$ cat src/rtl/pc_pkg.sv
// pc_pkg: shared types and defaults for the PC generation stage.
//   state_t      : FSM states of pc_gen (S_FAULT is reachable only when
//                  PC_BOUNDS_CHECK_EN is defined).
//   RESET_PC_DEF : default PC loaded on reset.
//   PC_STEP_DEF  : default sequential increment (one instruction index).
package pc_pkg;

  typedef enum logic [1:0] {
    S_BOOT  = 2'd0,
    S_RUN   = 2'd1,
    S_HALT  = 2'd2,
    S_FAULT = 2'd3
  } state_t;

  localparam int unsigned RESET_PC_DEF = 0;
  localparam int unsigned PC_STEP_DEF  = 1;

endpackage

$ cat src/rtl/pc_next_sel.sv
// pc_next_sel: combinational priority mux choosing the next fetch PC while
// the stage is running.
//   pc, pc_seq               : current PC and its sequential successor
//   br_redirect, br_target   : taken branch from EX (highest priority)
//   jmp_redirect, jmp_target : jump from ID
//   halt                     : halt decoded in ID
//   stall                    : downstream stall
//   pc_sel                   : selected next PC
//   state_hint               : S_HALT when the halt is accepted, else S_RUN
module pc_next_sel
  import pc_pkg::*;
#(
  parameter int unsigned WIDTH = 32
) (
  input  logic [WIDTH-1:0] pc,
  input  logic [WIDTH-1:0] pc_seq,
  input  logic             br_redirect,
  input  logic [WIDTH-1:0] br_target,
  input  logic             jmp_redirect,
  input  logic [WIDTH-1:0] jmp_target,
  input  logic             halt,
  input  logic             stall,
  output logic [WIDTH-1:0] pc_sel,
  output state_t           state_hint
);

  // Branch is the oldest instruction in flight, so it beats the jump, and
  // both redirects squash a younger halt and override a stall.
  always_comb begin
    // NOTE: every output gets a default first so no path leaves it unassigned
    // (which would infer a latch).
    pc_sel     = pc_seq;
    state_hint = S_RUN;
    if (br_redirect) begin
      pc_sel = br_target;
    end else if (jmp_redirect) begin
      pc_sel = jmp_target;
    end else if (halt) begin
      pc_sel     = pc;
      state_hint = S_HALT;
    end else if (stall) begin
      pc_sel = pc;
    end
  end

endmodule

$ cat src/rtl/pc_gen.sv
// pc_gen: program-counter generation stage feeding instruction_fetch.
// Holds the fetch PC, steps it each cycle, applies branch/jump redirects,
// holds on stall and parks on halt. Reset is synchronous, active-low.
//   clk, rst_n      : clock, synchronous active-low reset
//   stall_i         : hold PC
//   br_redirect_i   : taken branch, target br_target_i
//   jmp_redirect_i  : jump, target jmp_target_i
//   halt_i          : halt decoded
//   pc_o            : current fetch PC (registered)
//   pc_next_seq_o   : pc_o + PC_STEP (combinational, link value)
//   pc_valid_o      : pc_o is a real fetch
//   halted_o        : core halted (also set on a bounds fault)
//   fetch_count_o   : number of accepted fetches, wraps
//   fault_o         : PC left the image; constant 0 unless the macro is set
// Optional feature macro: PC_BOUNDS_CHECK_EN enables the IMEM_DEPTH range
// check and the S_FAULT state.
module pc_gen
  import pc_pkg::*;
#(
  parameter int unsigned      WIDTH      = 32,
  parameter logic [WIDTH-1:0] RESET_PC   = WIDTH'(RESET_PC_DEF),
  parameter logic [WIDTH-1:0] PC_STEP    = WIDTH'(PC_STEP_DEF),
  parameter int unsigned      IMEM_DEPTH = 1024
) (
  input  logic             clk,
  input  logic             rst_n,
  input  logic             stall_i,
  input  logic             br_redirect_i,
  input  logic [WIDTH-1:0] br_target_i,
  input  logic             jmp_redirect_i,
  input  logic [WIDTH-1:0] jmp_target_i,
  input  logic             halt_i,
  output logic [WIDTH-1:0] pc_o,
  output logic [WIDTH-1:0] pc_next_seq_o,
  output logic             pc_valid_o,
  output logic             halted_o,
  output logic [WIDTH-1:0] fetch_count_o,
  output logic             fault_o
);

  state_t           state_q, state_next, sel_hint;
  logic [WIDTH-1:0] pc_q, pc_next, pc_sel, count_q;
  logic             valid_q, halted_q;

  assign pc_next_seq_o = pc_q + PC_STEP;

  pc_next_sel #(.WIDTH(WIDTH)) u_sel (
    .pc           (pc_q),
    .pc_seq       (pc_next_seq_o),
    .br_redirect  (br_redirect_i),
    .br_target    (br_target_i),
    .jmp_redirect (jmp_redirect_i),
    .jmp_target   (jmp_target_i),
    .halt         (halt_i),
    .stall        (stall_i),
    .pc_sel       (pc_sel),
    .state_hint   (sel_hint)
  );

`ifdef PC_BOUNDS_CHECK_EN
  logic fault_q;
  logic out_of_range;
  // Compare one bit wider so IMEM_DEPTH == 2**WIDTH stays representable.
  assign out_of_range = {1'b0, pc_sel} >= (WIDTH + 1)'(IMEM_DEPTH);
`endif

  always_comb begin
    state_next = state_q;
    pc_next    = pc_q;
    unique case (state_q)
      S_BOOT: state_next = S_RUN;
      S_RUN: begin
        state_next = sel_hint;
        pc_next    = pc_sel;
`ifdef PC_BOUNDS_CHECK_EN
        // Keep the last in-range PC rather than loading the bad one.
        if (out_of_range) begin
          state_next = S_FAULT;
          pc_next    = pc_q;
        end
`endif
      end
      default: ; // S_HALT / S_FAULT: frozen until reset
    endcase
  end

  // Status outputs are registered from the next state so they line up with
  // the PC they describe.
  always_ff @(posedge clk) begin
    // NOTE: sequential state uses non-blocking assignments so every register
    // samples pre-edge values regardless of statement order.
    if (!rst_n) begin
      state_q  <= S_BOOT;
      pc_q     <= RESET_PC;
      valid_q  <= 1'b0;
      halted_q <= 1'b0;
      count_q  <= '0;
`ifdef PC_BOUNDS_CHECK_EN
      fault_q  <= 1'b0;
`endif
    end else begin
      state_q  <= state_next;
      pc_q     <= pc_next;
      valid_q  <= (state_next == S_RUN);
      halted_q <= (state_next == S_HALT) || (state_next == S_FAULT);
      // A stalled cycle issues nothing even if a redirect is applied.
      if (valid_q && !stall_i) count_q <= count_q + 1'b1;
`ifdef PC_BOUNDS_CHECK_EN
      fault_q  <= (state_next == S_FAULT);
`endif
    end
  end

  assign pc_o          = pc_q;
  assign pc_valid_o    = valid_q;
  assign halted_o      = halted_q;
  assign fetch_count_o = count_q;
`ifdef PC_BOUNDS_CHECK_EN
  assign fault_o = fault_q;
`else
  assign fault_o = 1'b0;
`endif

endmodule

$ cat config.mk
export PLATFORM = ihp-sg13g2
export DESIGN_NAME = pc_gen
export DESIGN_NICKNAME = d
export VERILOG_FILES = /design/src/rtl/pc_pkg.sv /design/src/rtl/pc_next_sel.sv /design/src/rtl/pc_gen.sv
export SDC_FILE = /design/constraint.sdc
export NUM_CORES = 1
export LEC_CHECK = 0
export ABC_AREA = 1
export BUFFER_PORTS_ARGS = -buffer_cell sg13g2_buf_2
export CORE_AREA = 18 18 133 136
export CTS_BUF_LIST = sg13g2_buf_4
export CTS_CLUSTER_DIAMETER = 200
export DETAILED_ROUTE_END_ITERATION = 12
export DIE_AREA = 0 0 151 154
export PLACE_DENSITY = 0.95
export SYNTH_ARGS = -nofsm -noshare
export SYNTH_HDL_FRONTEND = slang
export SYNTH_SLANG_ARGS = --single-unit
$ cat constraint.sdc
create_clock -name clk -period 6.7 [get_ports clk]
set_input_delay 0.67 -clock clk [delete_from_list [all_inputs] [get_ports clk]]
set_output_delay 0.67 -clock clk [all_outputs]
set_load 0.02 [all_outputs]
==> run_results.csv, run 1 <==
group,metric,value,unit
outcome,outcome,"finished, violations left",
outcome,violations,"max-fanout violations",
floorplan,die_y,154,microns
timing,finalMaxSlewViolations,0,
setup_path,path_delay_family,"simple AND/OR/NAND/NOR gates",
timing,period_share,57.5,%
cts,cts_tree,"done",
cts,cts_root_buf,"buf_4",
setup_path,cp-start-kind,"flop",
final_layout,drive_gt1_share,24.9,%
floorplan,start_util,55.2,%
final_layout,fin_nets,851,
logic_synthesis,synth_ff_type,"dfrbpq_1",
floorplan,coreArea,13000,sq um
cts,holdBufCountCts,0,
logic_synthesis,ys_seq_area_share,45.7,%
routing,wirelength_metal2,10.1,mm
routing,via_count,4449,
floorplan,dieWidth,151,microns
setup_path,cp.arrival,3.18,ns
setup_path,cp_cell_sequence,"nand2_2 -> nor3_2 -> nand4_1 -> nor3_2 -> nand4_1 -> nor3_2 -> nand4_1 -> nor3_2 -> nand4_1 -> nor3_2 -> nand3_1 -> nand2_1 -> buf_2",
routing,wl,18.8,mm
floorplan,rows,30,
timing,worst_pin_slew,0.341,ns
timing,setup_viol,0,
cts,cts_resized,0,
global_route,grt_max_degree,17,
min_path,min_from,"fetch_count_o[31]",
routing,routedWlPerCell,23.8,microns
placed_design,port_buffers,167,
global_route,grt.total_usage,11.0,%
setup_path,crit_path_max_fanout,7,
routing,drtIter0Drc,294,
timing,slew_headroom,86.4,%
floorplan,io_pins,169,
logic_synthesis,postSynthCellCount,521,
cts,cts_max_level,4,
timing,fin_skew,0.00838,ns
setup_path,path_class,"flop to primary output",
cts,cts.sinks,67,
setup_path,cp_data_required_time,6.03,ns
placed_design,dp_hpwl,15.7,mm
setup_path,crit_slowest_cell,"nand4_1",
routing,vias_per_cell,5.62,
final_layout,synthToLayoutAreaGrowth,32.9,%
logic_synthesis,ys_seq_elements,67,
floorplan,dieArea,23300,sq um
placed_design,place.gp.congestion,0.567,
setup_path,cpMostUsedCell,"nor3_2",
floorplan,nWellTaps,0,
cts,cts_buffers,17,
setup_path,crit_path_end_kind,"primary output",
setup_path,critPathBufInv,1,
setup_path,reg2reg_from,"pc_o[0]",
power,ir_drop,0.00159,V
cts,cts_buffer_depth,2,
routing,drc,0,
power,power.density,95.6,nW/um^2
cts,clk_latency,0.28,ns
timing,drv_fanout,1,
timing,clock.fmax,0.260,GHz
power,power.static_leakage,264,nW
logic_synthesis,yosysUniqueCellTypes,28,
timing,finalCriticalPeriod,3.85,ns
routing,wl_metal4,1.02,mm
run,maxCapViolCount,0,
cts,cts.reportedPaths.clkPinSlew,0.04,ns
routing,dr_wl_metal3,7.69,mm
routing,drtPass1Iterations,4,
setup_path,startpoint,"pc_o[0]",
logic_synthesis,ys_warn_count,1,
cts,postCtsSetupBuffers,0,
timing,rsz0062_at_grt,"false",
min_path,hold_class,"flop to flop",
final_layout,num_antenna_cells,0,
timing,setup_tns,0,ns
setup_path,max_stage_delay,0.37,ns
global_route,antenna_found_initial,0,
global_route,grt_pass1_vias,4396,
global_route,grt_pass1_wl,29.2,mm
timing,finalHoldWorstSlack,0.309,ns
routing,highest-signal-layer,"Metal5",
logic_synthesis,synth_area,7190,sq um
logic_synthesis,avgSynthCellArea,13.8,sq um
routing,final_antenna_net_count,0,
global_route,grt-ovfl-total,0,
timing,hold_viol,0,
==> cells in the mapped netlist, types with 2 or more instances <==
library cell | n | share of area, %
a22oi_1 | 2 | 0.30
inv_1 | 89 | 6.7
a21oi_1 | 77 | 9.7
a21oi_2 | 2 | 0.40
nor2_1 | 57 | 5.8
nor2b_1 | 10 | 1.3
nand4_1 | 11 | 1.7
buf_1 | 27 | 2.7
nand2_2 | 2 | 0.30
nor3_1 | 32 | 4.0
xor2_1 | 2 | 0.40
nand2_1 | 36 | 3.6
dfrbpq_1 | 67 | 46
nor3_2 | 6 | 1.4
o21ai_1 | 44 | 5.6
xnor2_1 | 17 | 3.4
a221oi_1 | 22 | 4.4
nand3_1 | 5 | 0.63
nor2b_2 | 2 | 0.35
and2_1 | 3 | 0.38
==> where the power goes <==
| group | switching [mW] | total [mW] | internal [mW] |
|---|---|---|---|
| clock | 0.100 | 0.199 | 0.0981 |
| sequential | 0.0125 | 0.576 | 0.563 |
| combinational | 0.0874 | 0.138 | 0.0509 |
| total | 0.200 | 0.913 | 0.712 |
==> path summary, 6_finish.rpt <==
kind,slack (ns),to,cells past startpoint
worst min register to register,0.31,fetch_count_o[31],2
worst min-delay path,0.31,fetch_count_o[31],2
worst max-delay path,2.85,pc_next_seq_o[31],13
worst max register to register,3.67,pc_o[31],14
==> layer usage <==
layer	up-vias	global-route usage [%]
Metal2	2037	29.3
Metal3	163	15.8
Metal5	-	0
Metal4	2	0.365
Metal1	2247	-
==> cell usage in the layout, fill, tap and decap left out <==
master,netlist,routed
nand2b_1,1,1
nor2_1,57,57
nand2_2,2,2
nor3_1,32,32
nor2b_2,2,2
nand3_1,5,5
tielo,1,1
tiehi,1,67
buf_2,0,167
nand2_1,36,36
a21o_1,1,1
xor2_1,2,2
dfrbpq_1,67,67
nor4_1,1,1
xnor2_1,17,17
a21oi_2,2,2
o21ai_1,44,44
nor2_2,1,1
a21oi_1,77,77
a221oi_1,22,22
and2_1,3,3
inv_1,89,102
buf_4,1,17
buf_1,27,36
nor3_2,6,6
nor2b_1,10,10
nand4_1,11,11
a22oi_1,2,2
and4_1,1,1
==> metrics by stage <==
| step | worst slack [ns] | area, sq um | power [mW] | instances | util [%] |
|---|---|---|---|---|---|
| 2_1_floorplan | 3.76 | 7670 | 0.656 | 587 | - |
| 3_3_place_gp | 3.49 | 9230 | 0.713 | 762 | 71.0 |
| 3_5_place_dp | 3.17 | 9230 | 0.718 | 762 | 71.0 |
| 4_1_cts | 2.85 | 9550 | 0.915 | 792 | 73.4 |
| 5_1_grt | 2.47 | 9550 | 0.949 | 792 | 73.4 |
| 6_report | 2.85 | 9550 | 0.913 | 792 | 73.4 |
==> cell type report <==
class	count	area, sq um
Tie cell	68	494
Multi-Input combinational cell	335	3200
Sequential cell	67	3280
Fill cell	639	3460
Clock inverter	13	70.8
Timing Repair Buffer	203	1780
Clock buffer	17	247
Inverter	89	484
==> worst reg2reg max path, delay by kind of cell, from the launching register on <==
kind	cells	stage delay [ns]
and+or+nand+nor	13	2.59
DFF	1	0.25
AOI/OAI and AO/OA	1	0.05
==> flip-flops by register name, summed over array words and instances (netlist names) <==
signal	flops
fetch_count_o	32
pc_o	32
state_q	2
pc_valid_o	1
==> cell families (layout without fill, tap and decap cells) <==
logic type | count (synthesis) | count (layout) | synth area share [%]
and+or+nand+nor | 168 | 168 | 20.0
DFF | 67 | 67 | 45.7
xor gates and xnor gates | 19 | 19 | 3.84
buffers and inverters | 117 | 322 | 9.67
other | 2 | 68 | 0.202
AOI/OAI and AO/OA | 148 | 148 | 20.6
Note: power is estimated with default switching activity, not from simulation.
==> run 2, diff against run 1 <==
CORE_AREA = 18 18 137 140   (was 18 18 133 136)
DIE_AREA = 0 0 155 158   (was 0 0 151 154)
PLACE_DENSITY = 0.92   (was 0.95)
clock period = 3.68 ns   (was 6.7 ns; I/O delays follow)
==> run 2 against run 1 <==
- the flow still finishes with violations (max-fanout violations)
- total power is 82% higher
- utilization is 6.6 points lower
- worst hold slack worse by 0.015 ns
- final cell count is 0.51% higher
- clock skew is 0.0034 ns lower
- largest power group unchanged
- highest routed layer unchanged
==> run_results.csv, run 2 (synthesis gave the netlist of run 1 again) <==
group,metric,value,unit
setup_path,r2r.worst_path.cells,23,
floorplan,start_util,50.1,%
floorplan,dieArea,24500,sq um
timing,rsz0062_at_grt,"false",
routing,drc,0,
timing,slew_headroom,89.7,%
setup_path,reg2reg_from,"fetch_count_o[1]",
setup_path,cp_data_required_time,3.31,ns
timing,final.setup.worst_slack,0.363,ns
power,power.static_leakage,348,nW
cts,cts.sinks,67,
routing,final_antenna_net_count,0,
placed_design,place.gp.congestion,0.620,
setup_path,cpMostUsedCell,"nor3_2",
timing,drv_fanout,1,
power,power.density,173,nW/um^2
floorplan,nWellTaps,0,
floorplan,die_y,158,microns
final_layout,drive_gt1_share,24.9,%
global_route,grt.total_usage,10.7,%
timing,period_share,90.1,%
final_layout,n_fill_cell,727,
routing,dr_wl_metal3,7.90,mm
timing,worst_pin_slew,0.258,ns
timing,clock.fmax,0.302,GHz
routing,vias_per_cell,5.60,
final_layout,fin_nets,855,
setup_path,path_class,"flop to primary output",
placed_design,placed_area,9220,sq um
timing,finalHoldWorstSlack,0.295,ns
global_route,grt_max_degree,17,
routing,routedWlPerCell,23.8,microns
timing,setup_viol,0,
cts,cts_tree,"done",
setup_path,crit_slowest_cell,"nand4_1",
setup_path,cp.arrival,2.95,ns
routing,wl,18.9,mm
timing,finalMaxSlewViolations,0,
outcome,violations,"max-fanout violations",
routing,wirelength_metal2,9.95,mm
placed_design,port_buffers,167,
setup_path,cp-start-kind,"flop",
floorplan,io_pins,169,
setup_path,max_stage_delay,0.26,ns
routing,via_count,4457,
power,finalPower,1.66,mW
timing,finalCriticalPeriod,3.32,ns
global_route,grt_pass1_vias,4323,
global_route,grt_pass1_wl,28.9,mm
cts,cts_root_buf,"buf_4",
routing,drtPass1Iterations,4,
global_route,antenna_found_initial,0,
min_path,whs_endpoint,"fetch_count_o[29]",
placed_design,dp_slack,0.409,ns
timing,hold_viol,0,
final_layout,fin_cells,796,
final_layout,num_antenna_cells,0,
timing,fin_skew,0.00503,ns
setup_path,path_delay_family,"simple AND/OR/NAND/NOR gates",
cts,clk_latency,0.28,ns
setup_path,regToRegSetupSlack,0.86,ns
placed_design,place_inst,761,
final_layout,final_common_cell,"buf_2",
min_path,hold_class,"input pin to flop",
setup_path,cp_cell_sequence,"nand2_2 -> nor3_2 -> nand4_1 -> nor3_2 -> nand4_1 -> nor3_2 -> nand4_1 -> nor3_2 -> nand4_1 -> buf_2 -> nor3_2 -> nand3_1 -> nand2_1 -> buf_2",
global_route,grt-ovfl-total,0,
outcome,outcome,"finished, violations left",
final_layout,fin_util,66.8,%
setup_path,reg2reg_to,"fetch_count_o[30]",
floorplan,rows,32,
setup_path,crit_path_end_kind,"primary output",
min_path,min_from,"rst_n",
routing,wl_metal4,1.07,mm
final_layout,layout_common_cells,"buf_2, inv_1, a21oi_1, dfrbpq_1, tiehi",
floorplan,coreArea,14300,sq um
cts,holdBufCountCts,0,
min_path,whs_path_depth,3,
cts,cts_buffers,17,
routing,drtIter0Drc,306,
timing,setup_tns,0,ns
setup_path,critPathBufInv,2,
final_layout,postLayoutCellArea,9580,sq um
cts,cts_max_level,4,
final_layout,synthToLayoutAreaGrowth,33.3,%
cts,cts_buffer_depth,2,
cts,cts.reportedPaths.clkPinSlew,0.04,ns
placed_design,dp_hpwl,15.9,mm
run,maxCapViolCount,0,
power,ir_drop,0.00205,V
floorplan,dieWidth,155,microns
setup_path,crit_path_max_fanout,7,
run 2: cell types whose count changed in the layout (fill, tap and decap cells not counted):
cell   change
buf_1      +3
buf_2      +1
run 2: tightest hold or removal path, delay by kind of cell:
family | cells | cell delay [ns]
buf+inv | 1 | 0.09
compound gates | 1 | 0.03
simple gates | 1 | 0.05
run 2: layout make-up:
| type | count | area [sq um] | area share [%] |
|---|---|---|---|
| flip-flops and latches | 67 | 3280 | 34.3 |
| multi-input cells | 335 | 3200 | 33.4 |
| repair buffers | 207 | 1810 | 18.9 |
| tie cells | 68 | 494 | 5.15 |
| inverters | 89 | 484 | 5.06 |
| clock buffers | 17 | 247 | 2.58 |
| clock inverters | 13 | 70.8 | 0.739 |
run 2: worst max-delay path by stage:
stage | startpoint | to | slack (ns) | depth (start not counted)
3_3_place_gp | pc_o[0] | pc_next_seq_o[31] | 0.80 | 13
4_1_cts | pc_o[0] | pc_next_seq_o[31] | 0.1 | 13
6_report | pc_o[0] | pc_next_seq_o[31] | 0.36 | 14
5_1_grt | pc_o[0] | pc_next_seq_o[31] | 0.04 | 14
2_1_floorplan | pc_o[0] | pc_next_seq_o[30] | 1.04 | 11
3_5_place_dp | pc_o[0] | pc_next_seq_o[31] | 0.41 | 13
run 2: routing by layer:
layer | part of all wire, % | vias up | track usage [%]
Metal1 | - | 2260 | -
Metal2 | 53 | 2004 | 29.4
Metal3 | 42 | 191 | 15.2
Metal4 | 5.7 | 2 | 0
Metal5 | 0.11 | - | 0
run 2: power breakdown:
part | total [mW] | internal, mW | switching [mW]
registers | 1.05 | 1.03 | 0.0216
logic | 0.253 | 0.0927 | 0.160
clock network | 0.359 | 0.179 | 0.180
run 2: repair_timing:
action,4_1_cts,5_1_grt
setup endpoints to repair,0,4
setup buffers,0,5
resized for setup,0,0
==> run 3, diff against run 2 <==
PLACE_DENSITY = default   (was 0.92)
PLACE_DENSITY_LB_ADDON = 0.3   (was default)
==> run 3 against run 2 <==
- the flow still finishes with violations (max-fanout violations)
- final area is essentially flat
- routed wire length down 2.4%
- worst setup slack better by 0.026 ns
- critical endpoint unchanged
- final cell count rose by 0.13%
- register-to-register slack better by 0.04 ns
- critical path depth up 1
- clock power rose by 3%
- sequential share of layout area about the same
==> run_results.csv, run 3 (synthesis gave the netlist of run 1 again) <==
group,metric,value,unit
timing,rsz0062_at_grt,"false",
floorplan,start_util,50.1,%
routing,drc,0,
global_route,antenna_found_initial,0,
cts,cts_buffers,17,
power,ir_drop,0.00312,V
timing,slew_headroom,89.1,%
final_layout,layout_common_cells,"buf_2, inv_1, a21oi_1, dfrbpq_1, tiehi",
setup_path,crit_slowest_cell,"nand4_1",
setup_path,path_delay_family,"simple AND/OR/NAND/NOR gates",
floorplan,dieWidth,155,microns
routing,vias_per_cell,5.47,
floorplan,io_pins,169,
cts,cts_max_level,4,
placed_design,place.gp.congestion,0.576,
power,power.static_leakage,336,nW
setup_path,crit_path_max_fanout,7,
setup_path,regToRegSetupSlack,0.90,ns
cts,cts_tree,"done",
timing,hold_viol,0,
routing,drtIter0Drc,318,
setup_path,startpoint,"pc_o[0]",
floorplan,coreArea,14300,sq um
cts,holdBufCountCts,0,
run,maxCapViolCount,0,
cts,cts_resized,0,
setup_path,critPathCapture,"pc_next_seq_o[31]",
timing,setup_viol,0,
timing,worst_pin_slew,0.273,ns
routing,final_antenna_net_count,0,
cts,cts.reportedPaths.clkPinSlew,0.04,ns
setup_path,r2r.worst_path.cells,15,
global_route,grt_pass1_vias,4362,
final_layout,n_fill_cell,776,
min_path,hold_class,"input pin to flop",
timing,setup_tns,0,ns
final_layout,drive_gt1_share,25.0,%
timing,drv_fanout,1,
floorplan,die_y,158,microns
setup_path,cp_num_cells,15,
setup_path,cp_data_required_time,3.31,ns
placed_design,port_buffers,167,
setup_path,reg2reg_to,"pc_o[30]",
final_layout,fin_nets,856,
cts,cts_buffer_depth,2,
cts,clk_latency,0.29,ns
final_layout,final_common_cell,"buf_2",
outcome,outcome,"finished, violations left",
global_route,grt_pass1_wl,28.5,mm
routing,drtPass1Iterations,5,
setup_path,crit_path_end_kind,"primary output",
timing,finalMaxSlewViolations,0,
setup_path,cp.arrival,2.92,ns
routing,wl,18.5,mm
floorplan,rows,32,
routing,routedWlPerCell,23.2,microns
setup_path,critPathBufInv,3,
setup_path,cpMostUsedCell,"nor3_2",
outcome,violations,"max-fanout violations",
timing,period_share,89.4,%
cts,cts.sinks,67,
final_layout,num_antenna_cells,0,
setup_path,cp-start-kind,"flop",
setup_path,reg2reg_from,"pc_o[0]",
timing,fin_skew,0.0108,ns
power,power.density,174,nW/um^2
final_layout,fin_util,66.9,%
global_route,grt-ovfl-total,0,
routing,via_count,4356,
floorplan,dieArea,24500,sq um
setup_path,path_class,"flop to primary output",
setup_path,cp_cell_sequence,"nand2_2 -> nor3_2 -> nand4_1 -> nor3_2 -> nand4_1 -> nor3_2 -> nand4_1 -> buf_2 -> nor3_2 -> nand4_1 -> buf_2 -> nor3_2 -> nand3_1 -> nand2_1 -> buf_2",
timing,clock.fmax,0.304,GHz
floorplan,nWellTaps,0,
setup_path,max_stage_delay,0.29,ns
timing,finalCriticalPeriod,3.29,ns
global_route,grt.total_usage,10.4,%
global_route,grt_max_degree,17,
final_layout,synthToLayoutAreaGrowth,33.4,%
placed_design,dp_hpwl,15.4,mm
cts,cts_root_buf,"buf_4",
cts,postCtsSetupBuffers,0,
==> run 3: cell count changes in the layout (fill, tap and decap cells not counted), sizes merged <==
cell,previous run,this run
buf,224,225
==> run 3: how the worst min path moves through the flow <==
stage | startpoint | to | slack (ns) | cells past startpoint
3_3_place_gp | fetch_count_o[31] | fetch_count_o[31] | 0.29 | 2
5_1_grt | br_target_i[29] | pc_o[29] | 0.28 | 3
6_report | rst_n | fetch_count_o[29] | 0.31 | 3
2_1_floorplan | state_q[0] | state_q[0] | 0.29 | 2
4_1_cts | halt_i | state_q[1] | 0.29 | 3
3_5_place_dp | fetch_count_o[31] | fetch_count_o[31] | 0.31 | 2
==> run 3: layout make-up <==
type | count | area [sq um] | area share [%]
flip-flops and latches | 67 | 3280 | 34.2
multi-input cells | 335 | 3200 | 33.3
repair buffers | 208 | 1820 | 18.9
tie cells | 68 | 494 | 5.15
inverters | 89 | 484 | 5.05
clock buffers | 17 | 247 | 2.57
clock inverters | 13 | 70.8 | 0.738
==> run 3: power by group <==
group / switching [mW] / internal (mW)
clock: 0.189 / 0.179
sequential: 0.0219 / 1.03
combinational: 0.158 / 0.0928
==> run 3: per-layer routing <==
metal / GRT usage (%) / wire (microns) / up-vias / part of all wire (%)
Metal3: 15.3 / 7760 / 130 / 42
Metal5: 0 / 0 / - / 0
Metal2: 27.6 / 9990 / 1961 / 54
Metal1: - / - / 2265 / -
Metal4: 0.231 / 739 / 0 / 4.0
==> run 3: metrics by stage <==
stage          worst slack (ns)  total power, mW  instances  instance area [sq um]  hold slack [ns]
6_report                  0.390             1.67        797                   9590            0.306
5_1_grt                  0.0569             1.73        797                   9590            0.282
4_1_cts                   0.230             1.67        792                   9550            0.290
3_5_place_dp              0.536             1.31        762                   9230            0.308
3_3_place_gp              0.756             1.30        762                   9230            0.293
2_1_floorplan              1.04             1.19        587                   7670            0.288
==> run 3: worst reg2reg max path: cells and delay by family (launching register included) <==
kind | cells | stage delay [ns]
AO/OA/AOI/OAI | 2 | 0.16
flip-flops | 1 | 0.24
buffers and inverters | 2 | 0.24
XOR/XNOR | 1 | 0.17
AND/OR/NAND/NOR | 10 | 1.87
